This run uses the IHP SG13G2 PDK with a modified .lib file. The gates' delay, capacitance and power values were changed, so the results differ from those of the original IHP SG13G2. The other PDK files (.lef, .gds, wire RC) are unchanged.

**src/rtl/dispenser_pkg.sv**
```systemverilog
// dispenser_pkg: shared states, denominations and error codes for the cash dispenser
package dispenser_pkg;
  typedef enum logic [2:0] {
    S_IDLE, S_PLAN, S_CHECK, S_DISPENSE, S_GAP, S_DONE, S_FAIL
  } state_t;
  localparam int NUM_CASSETTES = 4;
  localparam logic [31:0] DENOM [0:NUM_CASSETTES-1] = '{32'd20000, 32'd10000, 32'd5000, 32'd1000};
  localparam logic [1:0] ERR_NONE    = 2'b00;
  localparam logic [1:0] ERR_COMPOSE = 2'b01;
  localparam logic [1:0] ERR_TIMEOUT = 2'b10;
endpackage

```
**src/rtl/dispenser_watchdog.sv**
```systemverilog
// dispenser_watchdog: counts cycles while enabled and flags expiry on the TIMEOUT-th cycle
module dispenser_watchdog #(
  parameter int TIMEOUT = 255
) (
  input  logic clk,
  input  logic rst_n,
  input  logic en,
  output logic expired
);
  localparam int W = $clog2(TIMEOUT + 1);
  logic [W-1:0] cnt;
  always_ff @(posedge clk or negedge rst_n)
    if (!rst_n) cnt <= '0;
    else cnt <= en ? cnt + 1'b1 : '0;
  assign expired = en && cnt == W'(TIMEOUT - 1);
endmodule

```
**src/rtl/cash_dispenser_sequencer.sv**
```systemverilog
// cash_dispenser_sequencer: greedy bill planning over four cassettes and STB/ACK feeder sequencing.
// DISPENSER_TIMEOUT_EN adds an ACK watchdog that aborts with ERR_TIMEOUT.
module cash_dispenser_sequencer
  import dispenser_pkg::*;
#(
  parameter int MONTO_W       = 32,
  parameter int CNT_W         = 8,
  parameter int CASSETTE_FULL = 50,
  parameter int ACK_TIMEOUT   = 255
) (
  input  logic               CLK,
  input  logic               RESET,
  input  logic               ENTREGAR_DINERO,
  input  logic [MONTO_W-1:0] MONTO,
  input  logic               RECARGA,
  input  logic               BILLETE_ACK,
  output logic               BILLETE_STB,
  output logic [1:0]         BILLETE_SEL,
  output logic               OCUPADO,
  output logic               ENTREGA_OK,
  output logic               ENTREGA_ERROR,
  output logic [1:0]         ERROR_CODE,
  output logic [MONTO_W-1:0] RESTANTE
);
  state_t             state;
  logic [MONTO_W-1:0] rem;
  logic [1:0]         idx;
  logic [CNT_W-1:0]   plan  [NUM_CASSETTES];
  logic [CNT_W-1:0]   count [NUM_CASSETTES];
  logic [MONTO_W-1:0] denom_i;
  logic               plan_empty;
  logic               expired;

  assign denom_i       = MONTO_W'(DENOM[idx]);
  assign plan_empty    = plan[0] == '0 && plan[1] == '0 && plan[2] == '0 && plan[3] == '0;
  assign BILLETE_STB   = state == S_DISPENSE && plan[idx] != '0;
  assign BILLETE_SEL   = idx;
  assign OCUPADO       = state inside {S_PLAN, S_CHECK, S_DISPENSE, S_GAP};
  assign ENTREGA_OK    = state == S_DONE;
  assign ENTREGA_ERROR = state == S_FAIL;

`ifdef DISPENSER_TIMEOUT_EN
  dispenser_watchdog #(.TIMEOUT(ACK_TIMEOUT)) u_watchdog (
    .clk(CLK), .rst_n(RESET), .en(BILLETE_STB), .expired(expired)
  );
`else
  logic unused_timeout;
  assign unused_timeout = ACK_TIMEOUT != 0;
  assign expired = 1'b0;
`endif

  always_ff @(posedge CLK or negedge RESET)
    if (!RESET) begin
      state      <= S_IDLE;
      rem        <= '0;
      idx        <= '0;
      RESTANTE   <= '0;
      ERROR_CODE <= ERR_NONE;
      for (int k = 0; k < NUM_CASSETTES; k++) begin
        plan[k]  <= '0;
        count[k] <= '0;
      end
    end else begin
      case (state)
        S_IDLE: begin
          if (RECARGA)
            for (int k = 0; k < NUM_CASSETTES; k++) count[k] <= CNT_W'(CASSETTE_FULL);
          if (ENTREGAR_DINERO) begin
            rem        <= MONTO;
            RESTANTE   <= MONTO;
            ERROR_CODE <= ERR_NONE;
            idx        <= '0;
            for (int k = 0; k < NUM_CASSETTES; k++) plan[k] <= '0;
            state      <= S_PLAN;
          end
        end
        S_PLAN:
          if (rem >= denom_i && plan[idx] < count[idx]) begin
            plan[idx] <= plan[idx] + 1'b1;
            rem       <= rem - denom_i;
          end else begin
            idx <= idx + 1'b1;
            if (idx == 2'd3) state <= S_CHECK;
          end
        S_CHECK:
          if (rem != '0) begin
            ERROR_CODE <= ERR_COMPOSE;
            state      <= S_FAIL;
          end else begin
            rem   <= RESTANTE;
            idx   <= '0;
            state <= S_DISPENSE;
          end
        S_DISPENSE:
          if (plan_empty) state <= S_DONE;
          else if (plan[idx] == '0) idx <= idx + 1'b1;
          else if (BILLETE_ACK) begin
            plan[idx]  <= plan[idx] - 1'b1;
            count[idx] <= count[idx] - 1'b1;
            RESTANTE   <= RESTANTE - denom_i;
            state      <= S_GAP;
          end else if (expired) begin
            ERROR_CODE <= ERR_TIMEOUT;
            state      <= S_FAIL;
          end
        S_GAP: state <= S_DISPENSE;
        default: state <= S_IDLE;
      endcase
    end
endmodule

```
**config.mk**
```make
export PLATFORM = ihp-sg13g2
export DESIGN_NAME = cash_dispenser_sequencer
export DESIGN_NICKNAME = d
export VERILOG_FILES = /design/src/rtl/dispenser_pkg.sv /design/src/rtl/dispenser_watchdog.sv /design/src/rtl/cash_dispenser_sequencer.sv
export SDC_FILE = /design/constraint.sdc
export NUM_CORES = 1
export LEC_CHECK = 0
export BUFFER_PORTS_ARGS = -buffer_cell sg13g2_buf_2
export CORE_ASPECT_RATIO = 1.75
export CORE_MARGIN = 30
export CORE_UTILIZATION = 55
export CTS_BUF_LIST = sg13g2_buf_4
export DETAILED_ROUTE_END_ITERATION = 10
export LIB_FILES = /design/modified/sg13g2_stdcell_typ_1p20V_25C.lib
export PLACE_DENSITY = 0.78
export SLEW_MARGIN = 20
export SYNTH_ARGS = -nofsm -noshare
export SYNTH_HDL_FRONTEND = slang
export SYNTH_HIERARCHICAL = 1
export SYNTH_SLANG_ARGS = --single-unit
export TNS_END_PERCENT = 1
```
**constraint.sdc**
```tcl
create_clock -name CLK -period 1.6 [get_ports CLK]
set_input_delay 0.32 -clock CLK [delete_from_list [all_inputs] [get_ports CLK]]
set_output_delay 0.32 -clock CLK [all_outputs]
set_load 0.02 [all_outputs]
```
**ihp-sg13g2_excerpts/config.mk**
```make
# Excerpt of ihp-sg13g2/config.mk
# A value set with ?= is a default, which the design's own settings replace.
export DONT_USE_CELLS += \
sg13g2_lgcp_1 \
sg13g2_sighold \
sg13g2_slgcp_1 \
sg13g2_dfrbp_2
export CORE_MARGIN ?= 17.5
export PLACE_DENSITY ?= 0.65
export MIN_ROUTING_LAYER    ?= Metal2
export MAX_ROUTING_LAYER    ?= Metal5
```
**ihp-sg13g2_excerpts/tech.lef**
```lef
# Excerpt of ihp-sg13g2/lef/sg13g2_tech.lef
LAYER Metal2
  TYPE ROUTING ;
  DIRECTION VERTICAL ;
  PITCH 0.48 ;
  WIDTH 0.20 ;
END Metal2
LAYER Metal3
  TYPE ROUTING ;
  DIRECTION HORIZONTAL ;
  PITCH 0.42 ;
  WIDTH 0.20 ;
END Metal3
LAYER Metal4
  TYPE ROUTING ;
  DIRECTION VERTICAL ;
  PITCH 0.48 ;
  WIDTH 0.20 ;
END Metal4
LAYER Metal5
  TYPE ROUTING ;
  DIRECTION HORIZONTAL ;
  PITCH 0.42 ;
  WIDTH 0.20 ;
END Metal5
# Excerpt of ihp-sg13g2/lef/sg13g2_stdcell.lef
SITE CoreSite
  CLASS CORE ;
  SIZE 0.48 BY 3.78 ;
END CoreSite
```
**ihp-sg13g2_excerpts/setRC.tcl**
```tcl
# Excerpt of ihp-sg13g2/setRC.tcl
# Resistance in kohm and capacitance in pF, per um of wire. Final timing uses extracted values instead.
set_layer_rc -layer Metal2 -resistance 2.53519E-03 -capacitance 1.69121E-04
set_layer_rc -layer Metal3 -resistance 1.54329E-03 -capacitance 1.82832E-04
set_layer_rc -layer Metal4 -resistance 6.31424E-04 -capacitance 1.66454E-04
set_layer_rc -layer Metal5 -resistance 6.84051E-04 -capacitance 8.57431E-05
set_wire_rc -signal -resistance 2.07259E-03 -capacitance 1.73072E-04
set_wire_rc -clock -resistance 2.48603E-03 -capacitance 1.44812E-04
```
**ihp-sg13g2_excerpts/modified/cells.lib**
```liberty
/* Modified .lib (not the original IHP SG13G2 values) */
/* Excerpt of the modified library that the flow read. Cells: for some kinds of gate, the type with
   the most instances after synthesis of run 1. It also covers part of the worst setup path after
   layout of run 1. Delay tables are given for some arcs of that path, cut to the rows and columns
   near its slews and loads. Where several tables fit an arc's edges, the slowest sets its delay;
   tables that set no delay on this path are left out. Further tables are examples, with their first
   few index points only. Everything else is left out. */
/* /design/modified/sg13g2_stdcell_typ_1p20V_25C.lib (modified) */
library (sg13g2_stdcell_typ_1p20V_25C) {
  delay_model : table_lookup;
  capacitive_load_unit (1,pf);
  leakage_power_unit : "1pW";
  time_unit : "1ns";
  voltage_unit : "1V";
  input_threshold_pct_fall : 50;
  input_threshold_pct_rise : 50;
  nom_voltage : 1.2;
  output_threshold_pct_fall : 50;
  output_threshold_pct_rise : 50;
  slew_lower_threshold_pct_fall : 20;
  slew_lower_threshold_pct_rise : 20;
  slew_upper_threshold_pct_fall : 80;
  slew_upper_threshold_pct_rise : 80;
  power_lut_template (POWER_7x7ds1) {
    variable_1 : input_transition_time;
    variable_2 : total_output_net_capacitance;
  }
  lu_table_template (TIMING_DELAY_7x7ds1) {
    variable_1 : input_net_transition;
    variable_2 : total_output_net_capacitance;
  }
  power_lut_template (passive_POWER_7x1ds1) {
    variable_1 : input_transition_time;
  }
  cell (sg13g2_a21oi_1) {
    area : 9.072;
    cell_leakage_power : 152.254;
    pin (Y) {
      direction : "output";
      function : "!((A1*A2)+B1)";
    }
    pin (A1) {
      direction : "input";
      capacitance : 0.00334545;
    }
    pin (A2) {
      direction : "input";
      capacitance : 0.00338493;
    }
    pin (B1) {
      direction : "input";
      capacitance : 0.0031949;
    }
  }
  cell (sg13g2_a21oi_2) {
    area : 14.5152;
    pin (Y) {
      direction : "output";
      function : "!((A1*A2)+B1)";
      timing () {
        related_pin : "A2";
        timing_sense : negative_unate;
        timing_type : combinational;
        cell_fall (TIMING_DELAY_7x7ds1) {
          index_1 ("0.0186, 0.0966");
          index_2 ("0.001, 0.0468");
          values ( \
            "0.0443904, 0.150338", \
            "0.0748835, 0.19109" \
          );
        }
      }
    }
    pin (A1) {
      direction : "input";
      capacitance : 0.00645247;
    }
    pin (A2) {
      direction : "input";
      capacitance : 0.00674911;
    }
    pin (B1) {
      direction : "input";
      capacitance : 0.00626052;
    }
  }
  cell (sg13g2_and2_1) {
    area : 9.072;
    cell_leakage_power : 242.194;
    pin (X) {
      direction : "output";
      function : "(A*B)";
    }
    pin (A) {
      direction : "input";
      capacitance : 0.00340703;
    }
    pin (B) {
      direction : "input";
      capacitance : 0.0033984;
    }
  }
  cell (sg13g2_and3_2) {
    area : 12.7008;
    pin (X) {
      direction : "output";
      function : "(A*B*C)";
      timing () {
        related_pin : "B";
        timing_sense : positive_unate;
        timing_type : combinational;
        cell_rise (TIMING_DELAY_7x7ds1) {
          index_1 ("0.0186, 0.0966");
          index_2 ("0.001, 0.0468");
          values ( \
            "0.134414, 0.233149", \
            "0.170478, 0.269653" \
          );
        }
      }
    }
    pin (A) {
      direction : "input";
      capacitance : 0.00342298;
    }
    pin (B) {
      direction : "input";
      capacitance : 0.00338211;
    }
    pin (C) {
      direction : "input";
      capacitance : 0.00338731;
    }
  }
  cell (sg13g2_buf_1) {
    area : 7.2576;
    cell_leakage_power : 164.372;
    pin (X) {
      direction : "output";
      function : "A";
    }
    pin (A) {
      direction : "input";
      capacitance : 0.0024671;
    }
  }
  cell (sg13g2_buf_8) {
    area : 23.5872;
    pin (X) {
      direction : "output";
      function : "A";
      timing () {
        related_pin : "A";
        timing_sense : positive_unate;
        timing_type : combinational;
        cell_rise (TIMING_DELAY_7x7ds1) {
          index_1 ("0.0186, 0.0966, 0.174");
          index_2 ("0.001, 0.1872, 0.312");
          values ( \
            "0.0407854, 0.093959, 0.125982", \
            "0.0683853, 0.122417, 0.154331", \
            "0.0863415, 0.141807, 0.173652" \
          );
        }
      }
    }
    pin (A) {
      direction : "input";
      capacitance : 0.0093367;
    }
  }
  cell (sg13g2_dfrbpq_1) {
    area : 48.9888;
    cell_leakage_power : 1046.56;
    pin (Q) {
      direction : "output";
      function : "IQ";
    }
    pin (CLK) {
      direction : "input";
      capacitance : 0.00274198;
      internal_power () {
        rise_power (passive_POWER_7x1ds1) {
          index_1 ("0.0186, 0.0966");
          values ( \
            "0.0130352, 0.0125794" \
          );
        }
      }
    }
    pin (D) {
      direction : "input";
      capacitance : 0.00140542;
    }
    pin (RESET_B) {
      direction : "input";
      capacitance : 0.00503579;
    }
    ff (IQ,IQN) {
      clear : "RESET_B'";
      clocked_on : "CLK";
      next_state : "D";
    }
  }
  cell (sg13g2_dfrbpq_2) {
    area : 50.8032;
    pin (Q) {
      direction : "output";
      function : "IQ";
      timing () {
        related_pin : "CLK";
        timing_sense : non_unate;
        timing_type : rising_edge;
        cell_rise (TIMING_DELAY_7x7ds1) {
          index_1 ("0.0186, 0.0966");
          index_2 ("0.001, 0.0468, 0.078");
          values ( \
            "0.180877, 0.258385, 0.305428", \
            "0.22143, 0.298928, 0.345936" \
          );
        }
      }
    }
    pin (CLK) {
      direction : "input";
      capacitance : 0.00275127;
    }
    pin (D) {
      direction : "input";
      capacitance : 0.00140905;
    }
    pin (RESET_B) {
      direction : "input";
      capacitance : 0.00507941;
    }
    ff (IQ,IQN) {
      clear : "RESET_B'";
      clocked_on : "CLK";
      next_state : "D";
    }
  }
  cell (sg13g2_inv_1) {
    area : 5.4432;
    cell_leakage_power : 154.988;
    pin (Y) {
      direction : "output";
      function : "!(A)";
      timing () {
        related_pin : "A";
        timing_sense : negative_unate;
        timing_type : combinational;
        cell_rise (TIMING_DELAY_7x7ds1) {
          index_1 ("0.0186, 0.0966");
          index_2 ("0.001, 0.0234");
          values ( \
            "0.0211816, 0.0874438", \
            "0.0410284, 0.1312" \
          );
        }
      }
    }
    pin (A) {
      direction : "input";
      capacitance : 0.00335492;
    }
  }
  cell (sg13g2_mux2_1) {
    area : 18.144;
    cell_leakage_power : 561.653;
    pin (X) {
      direction : "output";
      function : "(!S*A0)+(S*A1)";
    }
    pin (A0) {
      direction : "input";
      capacitance : 0.00261372;
    }
    pin (A1) {
      direction : "input";
      capacitance : 0.00271153;
    }
    pin (S) {
      direction : "input";
      capacitance : 0.00474729;
    }
  }
  cell (sg13g2_mux4_1) {
    area : 38.1024;
    pin (X) {
      direction : "output";
      function : "(A0*(!S0*!S1))+(A1*(S0*!S1))+(A2*(!S0*S1))+(A3*(S0*S1))";
      timing () {
        related_pin : "S1";
        timing_sense : negative_unate;
        timing_type : combinational;
        when : "(A0 * !A2 * !S0)";
        cell_fall (TIMING_DELAY_7x7ds1) {
          index_1 ("0.0186, 0.0966");
          index_2 ("0.001, 0.0234, 0.039");
          values ( \
            "0.0699205, 0.122021, 0.147651", \
            "0.092144, 0.143428, 0.169142" \
          );
        }
      }
    }
    pin (A0) {
      direction : "input";
      capacitance : 0.00261546;
    }
    pin (A1) {
      direction : "input";
      capacitance : 0.00259416;
    }
    pin (A2) {
      direction : "input";
      capacitance : 0.00261419;
    }
    pin (A3) {
      direction : "input";
      capacitance : 0.00267224;
    }
    pin (S0) {
      direction : "input";
      capacitance : 0.00775385;
    }
    pin (S1) {
      direction : "input";
      capacitance : 0.00471697;
    }
  }
  cell (sg13g2_nand2_1) {
    area : 7.2576;
    cell_leakage_power : 194.989;
    pin (Y) {
      direction : "output";
      function : "!(A*B)";
      internal_power () {
        related_pin : "B";
        rise_power (POWER_7x7ds1) {
          index_1 ("0.0186, 0.0966, 0.174");
          index_2 ("0.001, 0.0234, 0.039");
          values ( \
            "0.00195651, 0.00210449, 0.00207974", \
            "0.0018035, 0.00196796, 0.00197317", \
            "0.00192019, 0.0019061, 0.00194332" \
          );
        }
      }
    }
    pin (A) {
      direction : "input";
      capacitance : 0.00357855;
    }
    pin (B) {
      direction : "input";
      capacitance : 0.00369287;
    }
  }
  cell (sg13g2_nand2b_1) {
    area : 9.072;
    pin (Y) {
      direction : "output";
      function : "!(!A_N*B)";
      timing () {
        related_pin : "A_N";
        timing_sense : positive_unate;
        timing_type : combinational;
        cell_fall (TIMING_DELAY_7x7ds1) {
          index_1 ("0.0186, 0.0966, 0.174");
          index_2 ("0.001, 0.0234, 0.039");
          values ( \
            "0.0620238, 0.157099, 0.220537", \
            "0.0939095, 0.189572, 0.253163", \
            "0.113692, 0.209648, 0.273241" \
          );
        }
      }
    }
    pin (A_N) {
      direction : "input";
      capacitance : 0.0027803;
    }
    pin (B) {
      direction : "input";
      capacitance : 0.00375146;
    }
  }
  cell (sg13g2_nor2_1) {
    area : 7.2576;
    cell_leakage_power : 155.067;
    pin (Y) {
      direction : "output";
      function : "!(A+B)";
      timing () {
        related_pin : "A";
        timing_sense : negative_unate;
        timing_type : combinational;
        cell_rise (TIMING_DELAY_7x7ds1) {
          index_1 ("0.0186, 0.0966, 0.174");
          index_2 ("0.001, 0.0234");
          values ( \
            "0.0331388, 0.136604", \
            "0.0518324, 0.161192", \
            "0.0619897, 0.182645" \
          );
        }
      }
    }
    pin (A) {
      direction : "input";
      capacitance : 0.00419614;
    }
    pin (B) {
      direction : "input";
      capacitance : 0.0040283;
    }
  }
  cell (sg13g2_o21ai_1) {
    area : 9.072;
    cell_leakage_power : 338.129;
    pin (Y) {
      direction : "output";
      function : "!((A1+A2)*B1)";
      timing () {
        related_pin : "A1";
        timing_sense : negative_unate;
        timing_type : combinational;
        cell_rise (TIMING_DELAY_7x7ds1) {
          index_1 ("0.0186, 0.0966");
          index_2 ("0.001, 0.0234");
          values ( \
            "0.0528048, 0.176665", \
            "0.0753252, 0.202265" \
          );
        }
      }
      internal_power () {
        related_pin : "B1";
        rise_power (POWER_7x7ds1) {
          index_1 ("0.0186, 0.0966, 0.174");
          index_2 ("0.001, 0.0234, 0.039");
          values ( \
            "0.00226124, 0.00294696, 0.00293678", \
            "0.00205646, 0.00263182, 0.00268385", \
            "0.00225444, 0.00243867, 0.00262073" \
          );
        }
      }
    }
    pin (A1) {
      direction : "input";
      capacitance : 0.00340527;
    }
    pin (A2) {
      direction : "input";
      capacitance : 0.00337401;
    }
    pin (B1) {
      direction : "input";
      capacitance : 0.00324173;
    }
  }
  cell (sg13g2_or2_1) {
    area : 9.072;
    cell_leakage_power : 279.195;
    pin (X) {
      direction : "output";
      function : "(A+B)";
      timing () {
        related_pin : "A";
        timing_sense : positive_unate;
        timing_type : combinational;
        cell_rise (TIMING_DELAY_7x7ds1) {
          index_1 ("0.0186, 0.0966, 0.174");
          index_2 ("0.001, 0.0234");
          values ( \
            "0.052421, 0.113777", \
            "0.0869833, 0.148826", \
            "0.109272, 0.171924" \
          );
        }
      }
    }
    pin (A) {
      direction : "input";
      capacitance : 0.00244406;
    }
    pin (B) {
      direction : "input";
      capacitance : 0.00227415;
    }
  }
  cell (sg13g2_tielo) {
    area : 7.2576;
    cell_leakage_power : 91.9783;
    pin (L_LO) {
      direction : "output";
      function : "0";
    }
  }
  cell (sg13g2_xnor2_1) {
    area : 14.5152;
    cell_leakage_power : 446.016;
    pin (Y) {
      direction : "output";
      function : "!(A^B)";
      timing () {
        related_pin : "A";
        timing_sense : non_unate;
        timing_type : combinational;
        cell_rise (TIMING_DELAY_7x7ds1) {
          index_1 ("0.0186, 0.0966, 0.174");
          index_2 ("0.001, 0.0234, 0.039");
          values ( \
            "0.0380773, 0.13049, 0.193443", \
            "0.0573565, 0.153008, 0.216215", \
            "0.069333, 0.172457, 0.23621" \
          );
        }
      }
    }
    pin (A) {
      direction : "input";
      capacitance : 0.00652128;
    }
    pin (B) {
      direction : "input";
      capacitance : 0.00590244;
    }
  }
}
```
# results with the modified .lib
# After elaboration in Yosys (flattened, before gate mapping)
# Cells that the tools add are included.
# word_totals
reg_bits	135
input_bits	37
out_inout_bits	40
wordCells	120
# classes
add_sub_neg	6
n_lt_le_gt_ge	4
n_eq_ne	20
n_mux	49
n_bitwise	1
reduce_logical	27
# op_table
operator	n
32-bit two-way mux	17
32-bit one-hot mux with 3 select lines	2
32-bit one-hot mux with 2 select lines	2
32-bit bitwise mux	3
32-bit binary-select mux with 2-bit select	1
32-bit subtractor	2
8-bit zero test	5
8-bit two-way mux	5
8-bit binary-select mux with 2-bit select	2
32-bit greater-or-equal comparator	1
32-bit nonzero test	1
3-bit two-way mux	7
8-bit demux with 2-bit select	1
8-bit by 1-bit subtractor with 8-bit output (second input constant)	2
3-bit one-hot mux with 5 select lines	1
5-bit AND reduction	3
2-bit inequality test (second input constant)	7
2-bit two-way mux	6
6-bit AND reduction	2
3-bit == test (second input constant)	3
8-bit by 1-bit adder with 8-bit output (second input constant)	1
8-bit less-than comparator	1
2-bit by 1-bit inequality test with 1-bit output (second input constant)	4
2-bit one-hot mux with 4 select lines	1
17 further kinds	27

# Depth between registers and ports, before layout
# Gate-level depths: netlist of run 1.
# depth
word_depth	10
ltp_mapped	16
depth_no_buf	9

# Least setup slack after synthesis of run 1
# No wires, ideal clock.
# synth_timing
kind	register to register
start	register idx[1], in the netlist BILLETE_SEL[1]
end	register plan[25] in the netlist's numbering
setup_time_ps	127
arrival_ps	1740
t_required_ps	1473
slack_ps	-267
stages_incl_launch_ff	13
path_buffers	3
synth_period_minus_slack_ps	1867
path_cell_list	dfrbpq_1 > buf_8 > and2_1 > buf_4 > a22oi_1 > and4_2 > or4_2 > a21o_2 > and3_2 > a21oi_2 > buf_8 > nand2b_2 > mux2_1
# synth_via
elab_chain_len	10
elab_cells_between_ends	31
cone_classes	add/sub: 2; order compare: 4; eq/ne: 2; mux: 18; bitwise: 1; reduce/logical: 4
# synth_lines
item	line	rtl
start: declaration	cash_dispenser_sequencer.sv:27	logic [1:0] idx;
start signal: assignment	cash_dispenser_sequencer.sv:82	idx <= idx + 1'b1;
start signal: assignment	cash_dispenser_sequencer.sv:96	else if (plan[idx] == '0) idx <= idx + 1'b1;
2-bit NOT with 3-bit output (not written as such) *	n/a	
8-bit binary-select mux with 2-bit select, or another cell as far along	n/a	
8-bit two-way mux (not written as such) or 1-bit logical AND (tied branches)	n/a	
8-bit two-way mux, on equally long branches	n/a	
8-bit by 1-bit subtractor with 8-bit output or 8-bit demux with 2-bit select (tied branches)	cash_dispenser_sequencer.sv:98, cash_dispenser_sequencer.sv:79	
32-bit bitwise mux	cash_dispenser_sequencer.sv:98	plan[idx] <= plan[idx] - 1'b1;
32-bit two-way mux	cash_dispenser_sequencer.sv:97	else if (BILLETE_ACK) begin
32-bit two-way mux	cash_dispenser_sequencer.sv:96	
32-bit two-way mux	cash_dispenser_sequencer.sv:95	if (plan_empty) state <= S_DONE;
32-bit one-hot mux with 3 select lines	cash_dispenser_sequencer.sv:64	case (state)
end signal: indexed assignment	cash_dispenser_sequencer.sv:79	plan[idx] <= plan[idx] + 1'b1;
end signal: indexed assignment	cash_dispenser_sequencer.sv:98	
end: declaration	cash_dispenser_sequencer.sv:28	logic [CNT_W-1:0] plan [NUM_CASSETTES];
# Every way passes the cells marked *; elsewhere a longest branch is shown, timed or not. The select of a mux whose other input is x is not followed.
# A chain may end at the register's enable or synchronous reset.

# Final worst setup path of run 1
# layout_timing
start	register idx[0], in the netlist BILLETE_SEL[0]
end	register plan[6] in the netlist's numbering
# Same word-level chain as after synthesis.

# Cells and area after synthesis of run 1, for the excerpt's cell types
# synth_cell_usage
cell_type	n	total_area_um2
o21ai_1	208	1887.0
dfrbpq_1	134	6564.5
nand2_1	91	660.4
nor2_1	87	631.4
buf_1	79	573.4
a21oi_1	56	508.0
inv_1	42	228.6
and2_1	41	372.0
mux2_1	31	562.5
nand2b_1	29	263.1
xnor2_1	23	333.8
or2_1	22	199.6
mux4_1	16	609.6
buf_8	5	117.9
a21oi_2	3	43.5
and3_2	2	25.4
tielo	1	7.3
other types (24)	319	3581.9
total	1189	17169.9

# Slew, load and delay along the final worst setup path of run 1
# Extracted parasitics: loads include the wires, and delays are computed at the effective capacitance, not at the whole load.
# layout_path_start
kind	register to register
launch_clock_arrival_ns	0.2757
# layout_arcs
cell_type	arc	edges	input_wire_delay_ns	input_transition_ns	output_load_pF	cell_delay_ns	t_out_ns
dfrbpq_2	CLK to Q	rise to rise	0.0000	0.0273	0.0255	0.2268	0.5025
buf_1	A to X	rise to rise	0.0003	0.0683	0.0112	0.0737	0.5764
buf_8	A to X	rise to rise	0.0001	0.0401	0.0415	0.0594	0.6359
buf_1	A to X	rise to rise	0.0016	0.0247	0.0141	0.0660	0.7035
mux4_1	S1 to X	rise to fall	0.0001	0.0476	0.0214	0.1248	0.8284
buf_2	A to X	fall to fall	0.0004	0.0644	0.0276	0.0863	0.9152
nand2b_1	A_N to Y	fall to fall	0.0004	0.0400	0.0052	0.0884	1.0039
and4_1	B to X	fall to fall	0.0000	0.0471	0.0063	0.1070	1.1110
o21ai_1	A1 to Y	fall to rise	0.0001	0.0368	0.0044	0.0768	1.1878
buf_2	A to X	rise to rise	0.0000	0.0691	0.0160	0.0754	1.2633
and3_2	B to X	rise to rise	0.0004	0.0324	0.0120	0.1645	1.4283
a21oi_2	A2 to Y	rise to fall	0.0001	0.0551	0.0138	0.0895	1.5178
buf_8	A to X	fall to fall	0.0001	0.0913	0.0531	0.0845	1.6024
buf_16	A to X	fall to fall	0.0010	0.0265	0.0304	0.0526	1.6560
buf_16	A to X	fall to fall	0.0005	0.0159	0.0532	0.0515	1.7080
nand2b_2	A_N to Y	fall to fall	0.0016	0.0185	0.0131	0.1104	1.8200
o21ai_1	A1 to Y	fall to rise	0.0001	0.0602	0.0073	0.1001	1.9202
# layout_path_end
arrival_ns	1.9203
t_required_ns	1.7337
slack_ns	-0.1866

# results with the modified .lib
==> summary.txt, run 1 <==
Timing
  • Setup violators final: 91
  • Pins over their fanout limit: 1
  • Max Slew Vio Count: 0
  • Slew @ Worst Pin: 328 ps
  • Slew headroom: 86.9%
  • Skew final: 12.7 ps
  • Worst hold slack: 200 ps
  • Final Hold Viols: 0
  • Fin worst setup slack: -187 ps
  • Fmax: 560 MHz
  • RSZ-0062 raised after global routing: yes
  • Fin crit period: 1790 ps
  • Period utilization: 112%

Synth
  • Synth Warn #: 3
  • Post-synthesis compound-gate area fraction: 20.2%
  • #FFs+latches synth: 134
  • Simple-gate area share of the yosys netlist: 24.8%
  • Post-synthesis mux area share: 6.83%
  • Yosys cell types: 41
  • Xor/xnor cell area share of the yosys netlist: 2.45%
  • Largest family of logic cells by synthesized area: simple AND/OR/NAND/NOR gates
  • Cells after Synth: 1189
  • Post-Syn Nets: 1226
  • Post-Syn Area per Cell: 14.4 um^2
  • Register area share after synthesis: 38.2%
  • Mapped Area: 17200 um^2

Global routing
  • Metal2 usage: 31.4%
  • Grt peak-use layer: Metal2
  • Total grt overflow: 0
  • First-pass GRT wire length: 72.6 mm
  • Metal3 Resource Use GR: 13.0%
  • Total GRT Usage: 11.2%
  • Vias in the first global route: 10100
  • Metal4 Resource Use GR: 2.66%
  • Largest net degree at the start of global routing: 17
  • Antenna violations before repair: 0

Finish
  • Share of cells above drive strength 1: 18.3%
  • Non-filler cells, final: 1616
  • Area grow syn2layout: 26.2%
  • NumNets Final: 1648
  • Fillers: 1410
  • ANT cells: 0

Clock tree
  • Sink Count: 134
  • Clock latency on the worst-skew pair: 290 ps
  • Clock tree buffer depth: 3
  • Hold Buf Count CTS: 0
  • Max H-tree Level: 5
  • CTS tree: done
  • CTS Root Cell: buf_4
  • Clock transition at the registers of the reported paths: 30 ps
  • Inserted Clock Buffers: 49

Placed design
  • GPL Wtd Cong: 0.558
  • IO buf count: 75
  • Detailed Place HPWL: 37.4 mm
  • Post-Place Cells: 1525

Route
  • Via count of the routed design: 11300
  • DR vias/cell: 7.00
  • Drt total wl: 48.1 mm
  • DR iter-0 viols: 1038
  • Pre-antenna DRT Iters: 5
  • WL/cell: 29.8 um
  • DRC: 0
  • ANT nets after route: 0

Setup path
  • Max FO, Critical Path: 8
  • CP top delay family: buffers and inverters
  • CP max stage cell: dfrbpq_2
  • Worst endpoint data arrival time: 1920 ps
  • CP peak stage delay: 230 ps
  • Worst path cell trace: buf_1 > buf_8 > buf_1 > mux4_1 > buf_2 > nand2b_1 > and4_1 > o21ai_1 > buf_2 > and3_2 > a21oi_2 > buf_8 > buf_16 > buf_16 > nand2b_2 > o21ai_1
  • Setup crit start kind: flip-flop
  • Required arrival time at the worst endpoint: 1730 ps
  • Setup CP Type: reg2reg
  • Worst setup EP type: flip-flop
  • Worst Path Buf+Inv: 8

Die
  • # IOs: 77
  • Starting Density: 56.0%
  • Rows: 61
  • Die X: 194 um
  • Die Area: 56900 um^2
  • Tapcell count: 0
  • Core ar.: 30700 um^2
  • Die Y: 294 um

Flow run
  • Max-Cap Viols: 0

Outcome
  • Status: finished with violations
  • Failing checks: max-fanout violations, negative setup slack

Power
  • Max VDD drop: 0.0198 V
  • Cell Pwr Density: 1090 nW/um^2
  • Leak pwr: 1230 nW
  • Total power: 23.7 mW

Min path
  • Worst hold-check path type: in2reg
sequential cells by signal, indices dropped and copies added (netlist names):
register and cells:
ERROR_CODE 1, plan 32, RESTANTE 32, state 3, count 32, rem 32
BILLETE_SEL 2
report_power, final:
part	internal [mW]	switching, mW
logic	6.50	6.81
registers	7.28	0.728
clock network	1.36	1.01
total	15.1	8.55
layout make-up:
cell class / count / area (um^2) / share of cell area (%)
timing repair buffer: 486 / 4670 / 21.5
clock inverter: 7 / 38.1 / 0.176
clock buffer: 49 / 711 / 3.28
sequential: 134 / 6570 / 30.3
inverter: 42 / 230 / 1.06
tie: 1 / 7.26 / 0.0335
multi-input combinational: 897 / 9440 / 43.6
cell usage after synthesis:
cell        n  area share, %
o21ai_1   208             11
dfrbpq_1  134             38
nand2_1    91            3.8
nor2_1     87            3.7
buf_1      79            3.3
a21oi_1    56            3.0
nor3_1     45            2.4
a22oi_1    42            2.7
inv_1      42            1.3
and2_1     41            2.2
nand3_1    35            1.8
mux2_1     31            3.3
nand2b_1   29            1.5
a221oi_1   25            2.1
nand4_1    24            1.5
nor2b_1    24            1.3
nor4_1     24            1.5
xnor2_1    23            1.9
or2_1      22            1.2
buf_4      16            1.4
mux4_1     16            3.6
a21o_1     15            1.1
buf_2      15           0.79
nand3b_1   11           0.81
or3_1       8           0.59
and4_1      7           0.59
and3_1      6           0.44
xor2_1      6           0.51
buf_8       5           0.69
or4_1       4           0.34
a21oi_2     3           0.25
nand2b_2    3           0.25
and3_2      2           0.15
and4_2      2           0.19
nor2_2      2           0.13
a21o_2      1          0.085
and2_2      1          0.063
nor2b_2     1          0.074
nor4_2      1           0.13
or4_2       1          0.095
tielo       1          0.042
metrics by stage:
| step | worst slack [ps] | utilization (%) | setup TNS, ps | area, um^2 |
|---|---|---|---|---|
| 6_report | -187 | 70.7 | -10110 | 21700 |
| 5_1_grt | -280 | 70.7 | -21490 | 21700 |
| 4_1_cts | -131 | 69.5 | -6850 | 21300 |
| 3_5_place_dp | -265 | 65.5 | -12700 | 20100 |
| 3_3_place_gp | -154 | 65.4 | -7430 | 20100 |
| 2_1_floorplan | -198 | - | -9970 | 17200 |
repair_timing:
item,4_1_cts,5_1_grt
setup buffers,25,10
pin swaps,56,36
setup endpoints to repair,124,130
gates resized for setup,50,45
layout by cell type, fill, tap and decap left out, types with 9 or more instances in the layout:
| cell | instances |
|---|---|
| a21oi_1 | 53 |
| o21ai_1 | 208 |
| and2_1 | 39 |
| nand2_1 | 80 |
| buf_2 | 138 |
| nand2_2 | 11 |
| buf_8 | 32 |
| a22oi_1 | 42 |
| nor3_1 | 44 |
| inv_1 | 48 |
| nand3b_1 | 11 |
| or2_1 | 21 |
| nor2b_1 | 20 |
| xnor2_1 | 23 |
| nor4_1 | 23 |
| nand2b_1 | 27 |
| nand4_1 | 24 |
| mux4_1 | 16 |
| a21o_1 | 15 |
| nor2_1 | 80 |
| dfrbpq_1 | 132 |
| nand3_1 | 35 |
| mux2_1 | 31 |
| nor2_2 | 9 |
| a221oi_1 | 25 |
| buf_1 | 291 |
| buf_4 | 68 |
cell families after synthesis:
group / after synthesis
simple gates: 471
compound gates: 350
buf+inv: 157
flops: 134
mux: 47
xor+xnor: 29
other cells: 1
worst reg2reg max path: stages (launching register included):
cell      delay [ps]
dfrbpq_2         230
buf_1             70
buf_8             60
buf_1             70
mux4_1           120
buf_2             90
nand2b_1          90
and4_1           110
o21ai_1           80
buf_2             80
and3_2           160
a21oi_2           90
buf_8             80
buf_16            50
buf_16            50
nand2b_2         110
o21ai_1          100
final timing paths:
kind / cells past startpoint / end / slack [ps] / from
max: 16 / plan[6]$_DFFE_PN0P_ / -190 / BILLETE_SEL[0]$_DFFE_PN0P_
min reg2reg: 1 / count[12]$_DFFE_PN0P_ / 290 / count[12]$_DFFE_PN0P_
max in group asynchronous: 4 / RESTANTE[6]$_DFFE_PN0P_ / 890 / RESET
min in group asynchronous: 1 / rem[22]$_DFFE_PN0P_ / 240 / RESET
min: 3 / RESTANTE[2]$_DFFE_PN0P_ / 200 / MONTO[2]
max reg2reg: 16 / plan[6]$_DFFE_PN0P_ / -190 / BILLETE_SEL[0]$_DFFE_PN0P_
per-layer routing:
layer	wire length, um	vias to the layer above
Metal5	8	-
Metal4	7720	2
Metal3	16300	894
Metal2	24100	5203
Metal1	-	5218
Note: power is estimated with default switching activity, not from simulation.
==> run 2, diff against run 1 <==
--- a/config.mk
+++ b/config.mk
@@ -8,11 +8,10 @@
 export BUFFER_PORTS_ARGS = -buffer_cell sg13g2_buf_2
 export CORE_ASPECT_RATIO = 1.75
 export CORE_MARGIN = 30
-export CORE_UTILIZATION = 55
+export CORE_UTILIZATION = 30
 export CTS_BUF_LIST = sg13g2_buf_4
 export DETAILED_ROUTE_END_ITERATION = 10
 export LIB_FILES = /design/modified/sg13g2_stdcell_typ_1p20V_25C.lib
-export PLACE_DENSITY = 0.78
 export SLEW_MARGIN = 20
 export SYNTH_ARGS = -nofsm -noshare
 export SYNTH_HDL_FRONTEND = slang
# results with the modified .lib
==> run 2 against run 1 <==
- the run still ends with max-fanout violations, negative setup slack unresolved
- sequential share of layout area rose by 0.12 points
- first-iteration DRC count fell by 8.5%
- critical path depth fell by 3
- die area rose by 59%
- sequential power rose by 0.5%
- total power fell by 0.66%
- flip-flop and latch count did not move
- count of clock-buffer cells in the layout did not move
- highest routed layer unchanged
==> summary.txt, run 2 (synthesis results as in run 1) <==
Outcome
  • Status: finished with violations (unchanged)
  • Failing checks: max-fanout violations, negative setup slack (unchanged)

Timing
  • Final Hold Viols: 0 (unchanged)
  • Fmax: 551 MHz (was 560 MHz)
  • Max Slew Vio Count: 0 (unchanged)
  • Period utilization: 113% (was 112%)
  • Slew @ Worst Pin: 331 ps (was 328 ps)
  • Setup violators final: 125 (was 91)
  • Fin worst setup slack: -216 ps (was -187 ps)
  • Slew headroom: 86.8% (was 86.9%)
  • Skew final: 14.3 ps (was 12.7 ps)
  • Pins over their fanout limit: 1 (unchanged)
  • Fin crit period: 1820 ps (was 1790 ps)
  • Setup TNS: -15820 ps (was -10110 ps)
  • RSZ-0062 raised after global routing: yes (unchanged)

Route
  • Pre-antenna DRT Iters: 5 (unchanged)
  • Metal2 WL: 26.5 mm (was 24.1 mm)
  • WL/cell: 31.5 um (was 29.8 um)
  • DR iter-0 viols: 950 (was 1038)
  • Routed wl Metal3: 18.6 mm (was 16.3 mm)
  • ANT nets after route: 0 (unchanged)
  • DR vias/cell: 6.85 (was 7.00)
  • DRC: 0 (unchanged)
  • Drt total wl: 50.7 mm (was 48.1 mm)
  • Via count of the routed design: 11000 (was 11300)
  • DR WL Metal4: 5.57 mm (was 7.72 mm)

Placed design
  • Detailed Place HPWL: 40.9 mm (was 37.4 mm)
  • IO buf count: 75 (unchanged)
  • DP Area: 20000 um^2 (was 20100 um^2)
  • Post-Place Cells: 1532 (was 1525)
  • GPL Wtd Cong: 0.527 (was 0.558)

Finish
  • Most frequent cells in the layout: buf_1 (294), o21ai_1 (208), dfrbpq_1 (131), buf_2 (131), nand2_1 (91) (was buf_1 (291), o21ai_1 (208), buf_2 (138), dfrbpq_1 (132))
  • ANT cells: 0 (unchanged)
  • Share of cells above drive strength 1: 17.9% (was 18.3%)
  • Area of the multi-input gates: 9490 um^2 (was 9440 um^2)
  • Most common cell after layout, fill and taps aside: buf_1 (unchanged)
  • Design Area, Final: 21600 um^2 (was 21700 um^2)
  • FF+latch area: 6570 um^2 (about the same)
  • Non-filler cells, final: 1609 (was 1616)
  • Fillers: 3683 (was 1410)
  • Core Util, Final: 38.1% (was 70.7%)
  • NumNets Final: 1641 (was 1648)
  • Area grow syn2layout: 25.7% (was 26.2%)

Die
  • Rows: 83 (was 61)
  • Core ar.: 56600 um^2 (was 30700 um^2)
  • # IOs: 77 (unchanged)
  • Die Y: 376 um (was 294 um)
  • Tapcell count: 0 (unchanged)
  • Starting Density: 30.3% (was 56.0%)
  • Die X: 241 um (was 194 um)
  • Die Area: 90700 um^2 (was 56900 um^2)

Setup path
  • Setup CP Type: reg2reg (unchanged)
  • Worst endpoint data arrival time: 1980 ps (was 1920 ps)
  • Max FO, Critical Path: 6 (was 8)
  • Required arrival time at the worst endpoint: 1760 ps (was 1730 ps)
  • Worst setup EP type: flip-flop (unchanged)
  • Setup crit start kind: flip-flop (unchanged)

Power
  • Total power: 23.5 mW (was 23.7 mW)
  • Leak pwr: 3730 nW (was 1230 nW)
  • Cell Pwr Density: 1090 nW/um^2 (about the same)
  • Max VDD drop: 0.0248 V (was 0.0198 V)

Clock tree
  • Clock transition at the registers of the reported paths: 30 ps (about the same)
  • CTS tree: done (unchanged)
  • Max H-tree Level: 5 (unchanged)
  • Clock tree buffer depth: 3 (unchanged)
  • Clock latency on the worst-skew pair: 290 ps (about the same)
  • CTS Root Cell: buf_4 (unchanged)
  • Sink Count: 134 (unchanged)
  • Inserted Clock Buffers: 49 (unchanged)
  • Hold Buf Count CTS: 0 (unchanged)

Min path
  • Worst hold-check path type: in2reg (unchanged)

Flow run
  • Max-Cap Viols: 0 (unchanged)

Global routing
  • Largest net degree at the start of global routing: 17 (unchanged)
  • Total GRT Usage: 7.29% (was 11.2%)
  • First-pass GRT wire length: 75.2 mm (was 72.6 mm)
  • Vias in the first global route: 10300 (was 10100)
  • Total grt overflow: 0 (unchanged)
  • Antenna violations before repair: 0 (unchanged)
[run 2: changes by cell type in the layout (fill, tap and decap cells not counted), sizes merged]
cell and delta:
buf -7
[run 2: through the flow]
stage	hold slack (ps)	setup slack, ps
after floorplan	266	-198
after global placement	280	-203
after detailed placement	286	-262
after CTS	166	-146
after global routing	156	-326
final	185	-216
[run 2: metal layers]
metal	vias to the layer above	global-route usage [%]	part of all wire, %
Metal4	6	0.946	11
Metal3	665	9.32	37
Metal5	-	0	0.020
Metal2	5134	20.1	52
Metal1	5212	-	-
[run 2: final cells by class]
| class | count | share of cell area (%) |
|---|---|---|
| multi-input cells | 897 | 44.0 |
| flip-flops and latches | 134 | 30.4 |
| repair buffers | 479 | 21.0 |
| clock buffers | 49 | 3.30 |
| inverters | 42 | 1.08 |
| clock inverters | 7 | 0.177 |
| tie cells | 1 | 0.0336 |
[run 2: timing repair]
item / CTS / global route
endpoints found under the setup margin: 124 / 127
setup buffers: 17 / 4
pin swaps: 59 / 30
resized for setup: 61 / 39
[run 2: critical path, cell delays in order (launching register included)]
cell	delay, ps
dfrbpq_2	240
buf_2	80
buf_8	60
buf_8	50
mux4_1	180
a22oi_1	130
nand3_1	110
o21ai_1	140
and3_2	220
a21oi_2	100
buf_8	90
buf_2	60
nand2b_1	100
a21o_1	140
[run 2: worst paths after layout]
| kind | end | depth (start not counted) | slack, ps | startpoint |
|---|---|---|---|---|
| worst min register to register | count[20]$_DFFE_PN0P_ | 1 | 290 | count[20]$_DFFE_PN0P_ |
| worst max-delay path | plan[10]$_DFFE_PN0P_ | 13 | -220 | BILLETE_SEL[1]$_DFFE_PN0P_ |
| worst max register to register | plan[10]$_DFFE_PN0P_ | 13 | -220 | BILLETE_SEL[1]$_DFFE_PN0P_ |
| worst min-delay path | RESTANTE[1]$_DFFE_PN0P_ | 3 | 180 | MONTO[1] |
| min in group asynchronous | RESTANTE[15]$_DFFE_PN0P_ | 2 | 380 | RESET |
| max in group asynchronous | plan[20]$_DFFE_PN0P_ | 4 | 840 | RESET |
[run 2: where the power goes]
group          internal, mW  switching, mW
sequential             7.28          0.763
combinational          6.34           6.84
clock                  1.35          0.952
==> run 3, diff against run 2 <==
--- a/config.mk
+++ b/config.mk
@@ -12,6 +12,7 @@
 export CTS_BUF_LIST = sg13g2_buf_4
 export DETAILED_ROUTE_END_ITERATION = 10
 export LIB_FILES = /design/modified/sg13g2_stdcell_typ_1p20V_25C.lib
+export SETUP_SLACK_MARGIN = 0.4
 export SLEW_MARGIN = 20
 export SYNTH_ARGS = -nofsm -noshare
 export SYNTH_HDL_FRONTEND = slang
# results with the modified .lib
==> run 3 against run 2 <==
- the flow still finishes with violations (max-fanout violations, negative setup slack)
- cell count rose by 0.50%
- sequential power is essentially flat
- worst setup slack gained 3.8 ps
- critical endpoint unchanged
==> summary.txt, run 3 (synthesis results as in run 1) <==
Finish
  • NumNets Final: 1649 (was 1641)
  • Design Area, Final: 21700 um^2 (was 21600 um^2)
  • Area grow syn2layout: 26.4% (was 25.7%)
  • Share of cells above drive strength 1: 19.2% (was 17.9%)
  • ANT cells: 0 (unchanged)
  • Most frequent cells in the layout: buf_1 (290), o21ai_1 (208), buf_2 (138), dfrbpq_1 (127), nand2_1 (89) (was buf_1 (294), o21ai_1 (208), dfrbpq_1 (131), buf_2 (131), nand2_1 (91))
  • Fillers: 3663 (was 3683)
  • FF+latch area: 6580 um^2 (was 6570 um^2)
  • Non-filler cells, final: 1617 (was 1609)
  • Most common cell after layout, fill and taps aside: buf_1 (unchanged)
  • Core Util, Final: 38.3% (was 38.1%)
  • Area of the multi-input gates: 9490 um^2 (about the same)

Route
  • Metal2 WL: 26.1 mm (was 26.5 mm)
  • Routed wl Metal3: 18.7 mm (was 18.6 mm)
  • ANT nets after route: 0 (unchanged)
  • Pre-antenna DRT Iters: 4 (was 5)
  • DR vias/cell: 6.83 (was 6.85)
  • Via count of the routed design: 11100 (was 11000)
  • DR WL Metal4: 5.83 mm (was 5.57 mm)
  • Drt total wl: 50.6 mm (was 50.7 mm)
  • DRC: 0 (unchanged)
  • WL/cell: 31.3 um (was 31.5 um)
  • DR iter-0 viols: 881 (was 950)

Timing
  • Setup TNS: -14380 ps (was -15820 ps)
  • Max Slew Vio Count: 0 (unchanged)
  • RSZ-0062 raised after global routing: yes (unchanged)
  • Fmax: 552 MHz (was 551 MHz)
  • Period utilization: 113% (about the same)
  • Skew final: 12.8 ps (was 14.3 ps)
  • Fin worst setup slack: -212 ps (was -216 ps)
  • Slew @ Worst Pin: 333 ps (was 331 ps)
  • Fin crit period: 1810 ps (was 1820 ps)
  • Worst hold slack: 185 ps (about the same)
  • Setup violators final: 124 (was 125)
  • Pins over their fanout limit: 1 (unchanged)
  • Slew headroom: 86.7% (was 86.8%)
  • Final Hold Viols: 0 (unchanged)

Setup path
  • Worst endpoint data arrival time: 1970 ps (was 1980 ps)
  • Reg2Reg Setup Slack: -210 ps (was -220 ps)
  • Worst setup EP type: flip-flop (unchanged)
  • Max FO, Critical Path: 6 (unchanged)
  • Reg-to-reg endpoint: plan[10]$_DFFE_PN0P_ (unchanged)
  • Reg2reg start: BILLETE_SEL[1]$_DFFE_PN0P_ (unchanged)
  • Setup crit start kind: flip-flop (unchanged)
  • Setup CP Type: reg2reg (unchanged)
  • Register-to-Register Path Depth: 16 (was 13)
  • Required arrival time at the worst endpoint: 1760 ps (about the same)

Placed design
  • Detailed Place HPWL: 40.9 mm (unchanged)
  • Worst slack at placement: -262 ps (unchanged)
  • IO buf count: 75 (unchanged)
  • Post-Place Cells: 1532 (unchanged)
  • DP Area: 20000 um^2 (unchanged)
  • GPL Wtd Cong: 0.527 (unchanged)

Die
  • Rows: 83 (unchanged)
  • # IOs: 77 (unchanged)
  • Tapcell count: 0 (unchanged)
  • Starting Density: 30.3% (unchanged)
  • Die X: 241 um (unchanged)
  • Die Y: 376 um (unchanged)
  • Die Area: 90700 um^2 (unchanged)
  • Core ar.: 56600 um^2 (unchanged)

Clock tree
  • Max H-tree Level: 5 (unchanged)
  • CTS Root Cell: buf_4 (unchanged)
  • Clock transition at the registers of the reported paths: 30 ps (about the same)
  • CTS tree: done (unchanged)
  • Hold Buf Count CTS: 0 (unchanged)
  • Clock tree buffer depth: 3 (unchanged)
  • Sink Count: 134 (unchanged)
  • Clock latency on the worst-skew pair: 290 ps (about the same)
  • Inserted Clock Buffers: 49 (unchanged)

Outcome
  • Status: finished with violations (unchanged)
  • Failing checks: max-fanout violations, negative setup slack (unchanged)

Power
  • Clk network pwr share: 9.7% (was 9.8%)
  • Max VDD drop: 0.0248 V (about the same)
  • Net Switching: 8.58 mW (was 8.55 mW)
  • Int Pwr: 15.1 mW (was 15.0 mW)
  • Total power: 23.7 mW (was 23.5 mW)
  • Logic pwr share: 56.2% (was 56.0%)
  • Leak pwr: 3730 nW (about the same)
  • Switching share of power: 36.2% (was 36.3%)
  • Seq pwr share: 34.0% (was 34.2%)
  • Cell Pwr Density: 1090 nW/um^2 (about the same)

Min path
  • Min-delay src: MONTO[1] (unchanged)
  • Hold endpoint: RESTANTE[1]$_DFFE_PN0P_ (unchanged)
  • Hold Path Depth: 3 (unchanged)
  • Worst hold-check path type: in2reg (unchanged)

Global routing
  • Vias in the first global route: 10300 (about the same)
  • Total GRT Usage: 7.29% (about the same)
  • Total grt overflow: 0 (unchanged)
  • Antenna violations before repair: 0 (unchanged)
  • First-pass GRT wire length: 75.2 mm (about the same)
  • Largest net degree at the start of global routing: 17 (unchanged)

Flow run
  • Max-Cap Viols: 0 (unchanged)
[run 3: critical path, cell delays in order (launching register included)]
cell and delay [ps]:
dfrbpq_2 240, buf_2 80, buf_8 60, buf_8 50, buf_1 50, mux4_1 130
a22oi_1 130, buf_1 90, a221oi_1 90, o21ai_1 50, buf_2 70, and3_2 180
a21oi_2 100, buf_8 90, buf_2 60, nand2b_1 100, a21o_1 140
[run 3: how the worst max path moves through the flow]
stage	from	endpoint	slack [ps]	cells after the start
3_5_place_dp	rem[17]$_DFFE_PN0P_	rem[26]$_DFFE_PN0P_	-260	13
5_1_grt	BILLETE_SEL[1]$_DFFE_PN0P_	rem[15]$_DFFE_PN0P_	-310	17
6_report	BILLETE_SEL[1]$_DFFE_PN0P_	plan[10]$_DFFE_PN0P_	-210	16
4_1_cts	BILLETE_SEL[1]$_DFFE_PN0P_	RESTANTE[26]$_DFFE_PN0P_	-150	16
2_1_floorplan	BILLETE_SEL[1]$_DFFE_PN0P_	plan[25]$_DFFE_PN0P_	-200	12
3_3_place_gp	BILLETE_SEL[1]$_DFFE_PN0P_	RESTANTE[27]$_DFFE_PN0P_	-200	16
[run 3: power by group through the flow]
stage / Sequential [mW] / Combinational (mW) / Clock [mW]
finish: 8.07 / 13.3 / 2.31
floorplan: 7.98 / 7.34 / 0
global route: 8.17 / 14.3 / 2.48
global placement: 8.05 / 11.7 / 0
CTS: 8.05 / 12.7 / 2.31
detailed placement: 8.07 / 11.9 / 0
[run 3: routing by layer]
layer   share of wire [%]  track usage [%]
Metal3                 37             9.32
Metal2                 52             20.1
Metal5             0.0079                0
Metal4                 12            0.946
[run 3: repair_timing]
action,in CTS,in global routing
gates resized for setup,73,46
pin swaps,68,44
setup buffers,17,12
hold endpoints to repair,0,0
setup endpoints to repair,138,139
[run 3: area by class of cell]
class / instances / area share, %
multi-input combinational: 897 / 43.7
sequential: 134 / 30.3
timing repair buffer: 487 / 21.4
clock buffer: 49 / 3.28
inverter: 42 / 1.07
clock inverter: 7 / 0.175
tie: 1 / 0.0334
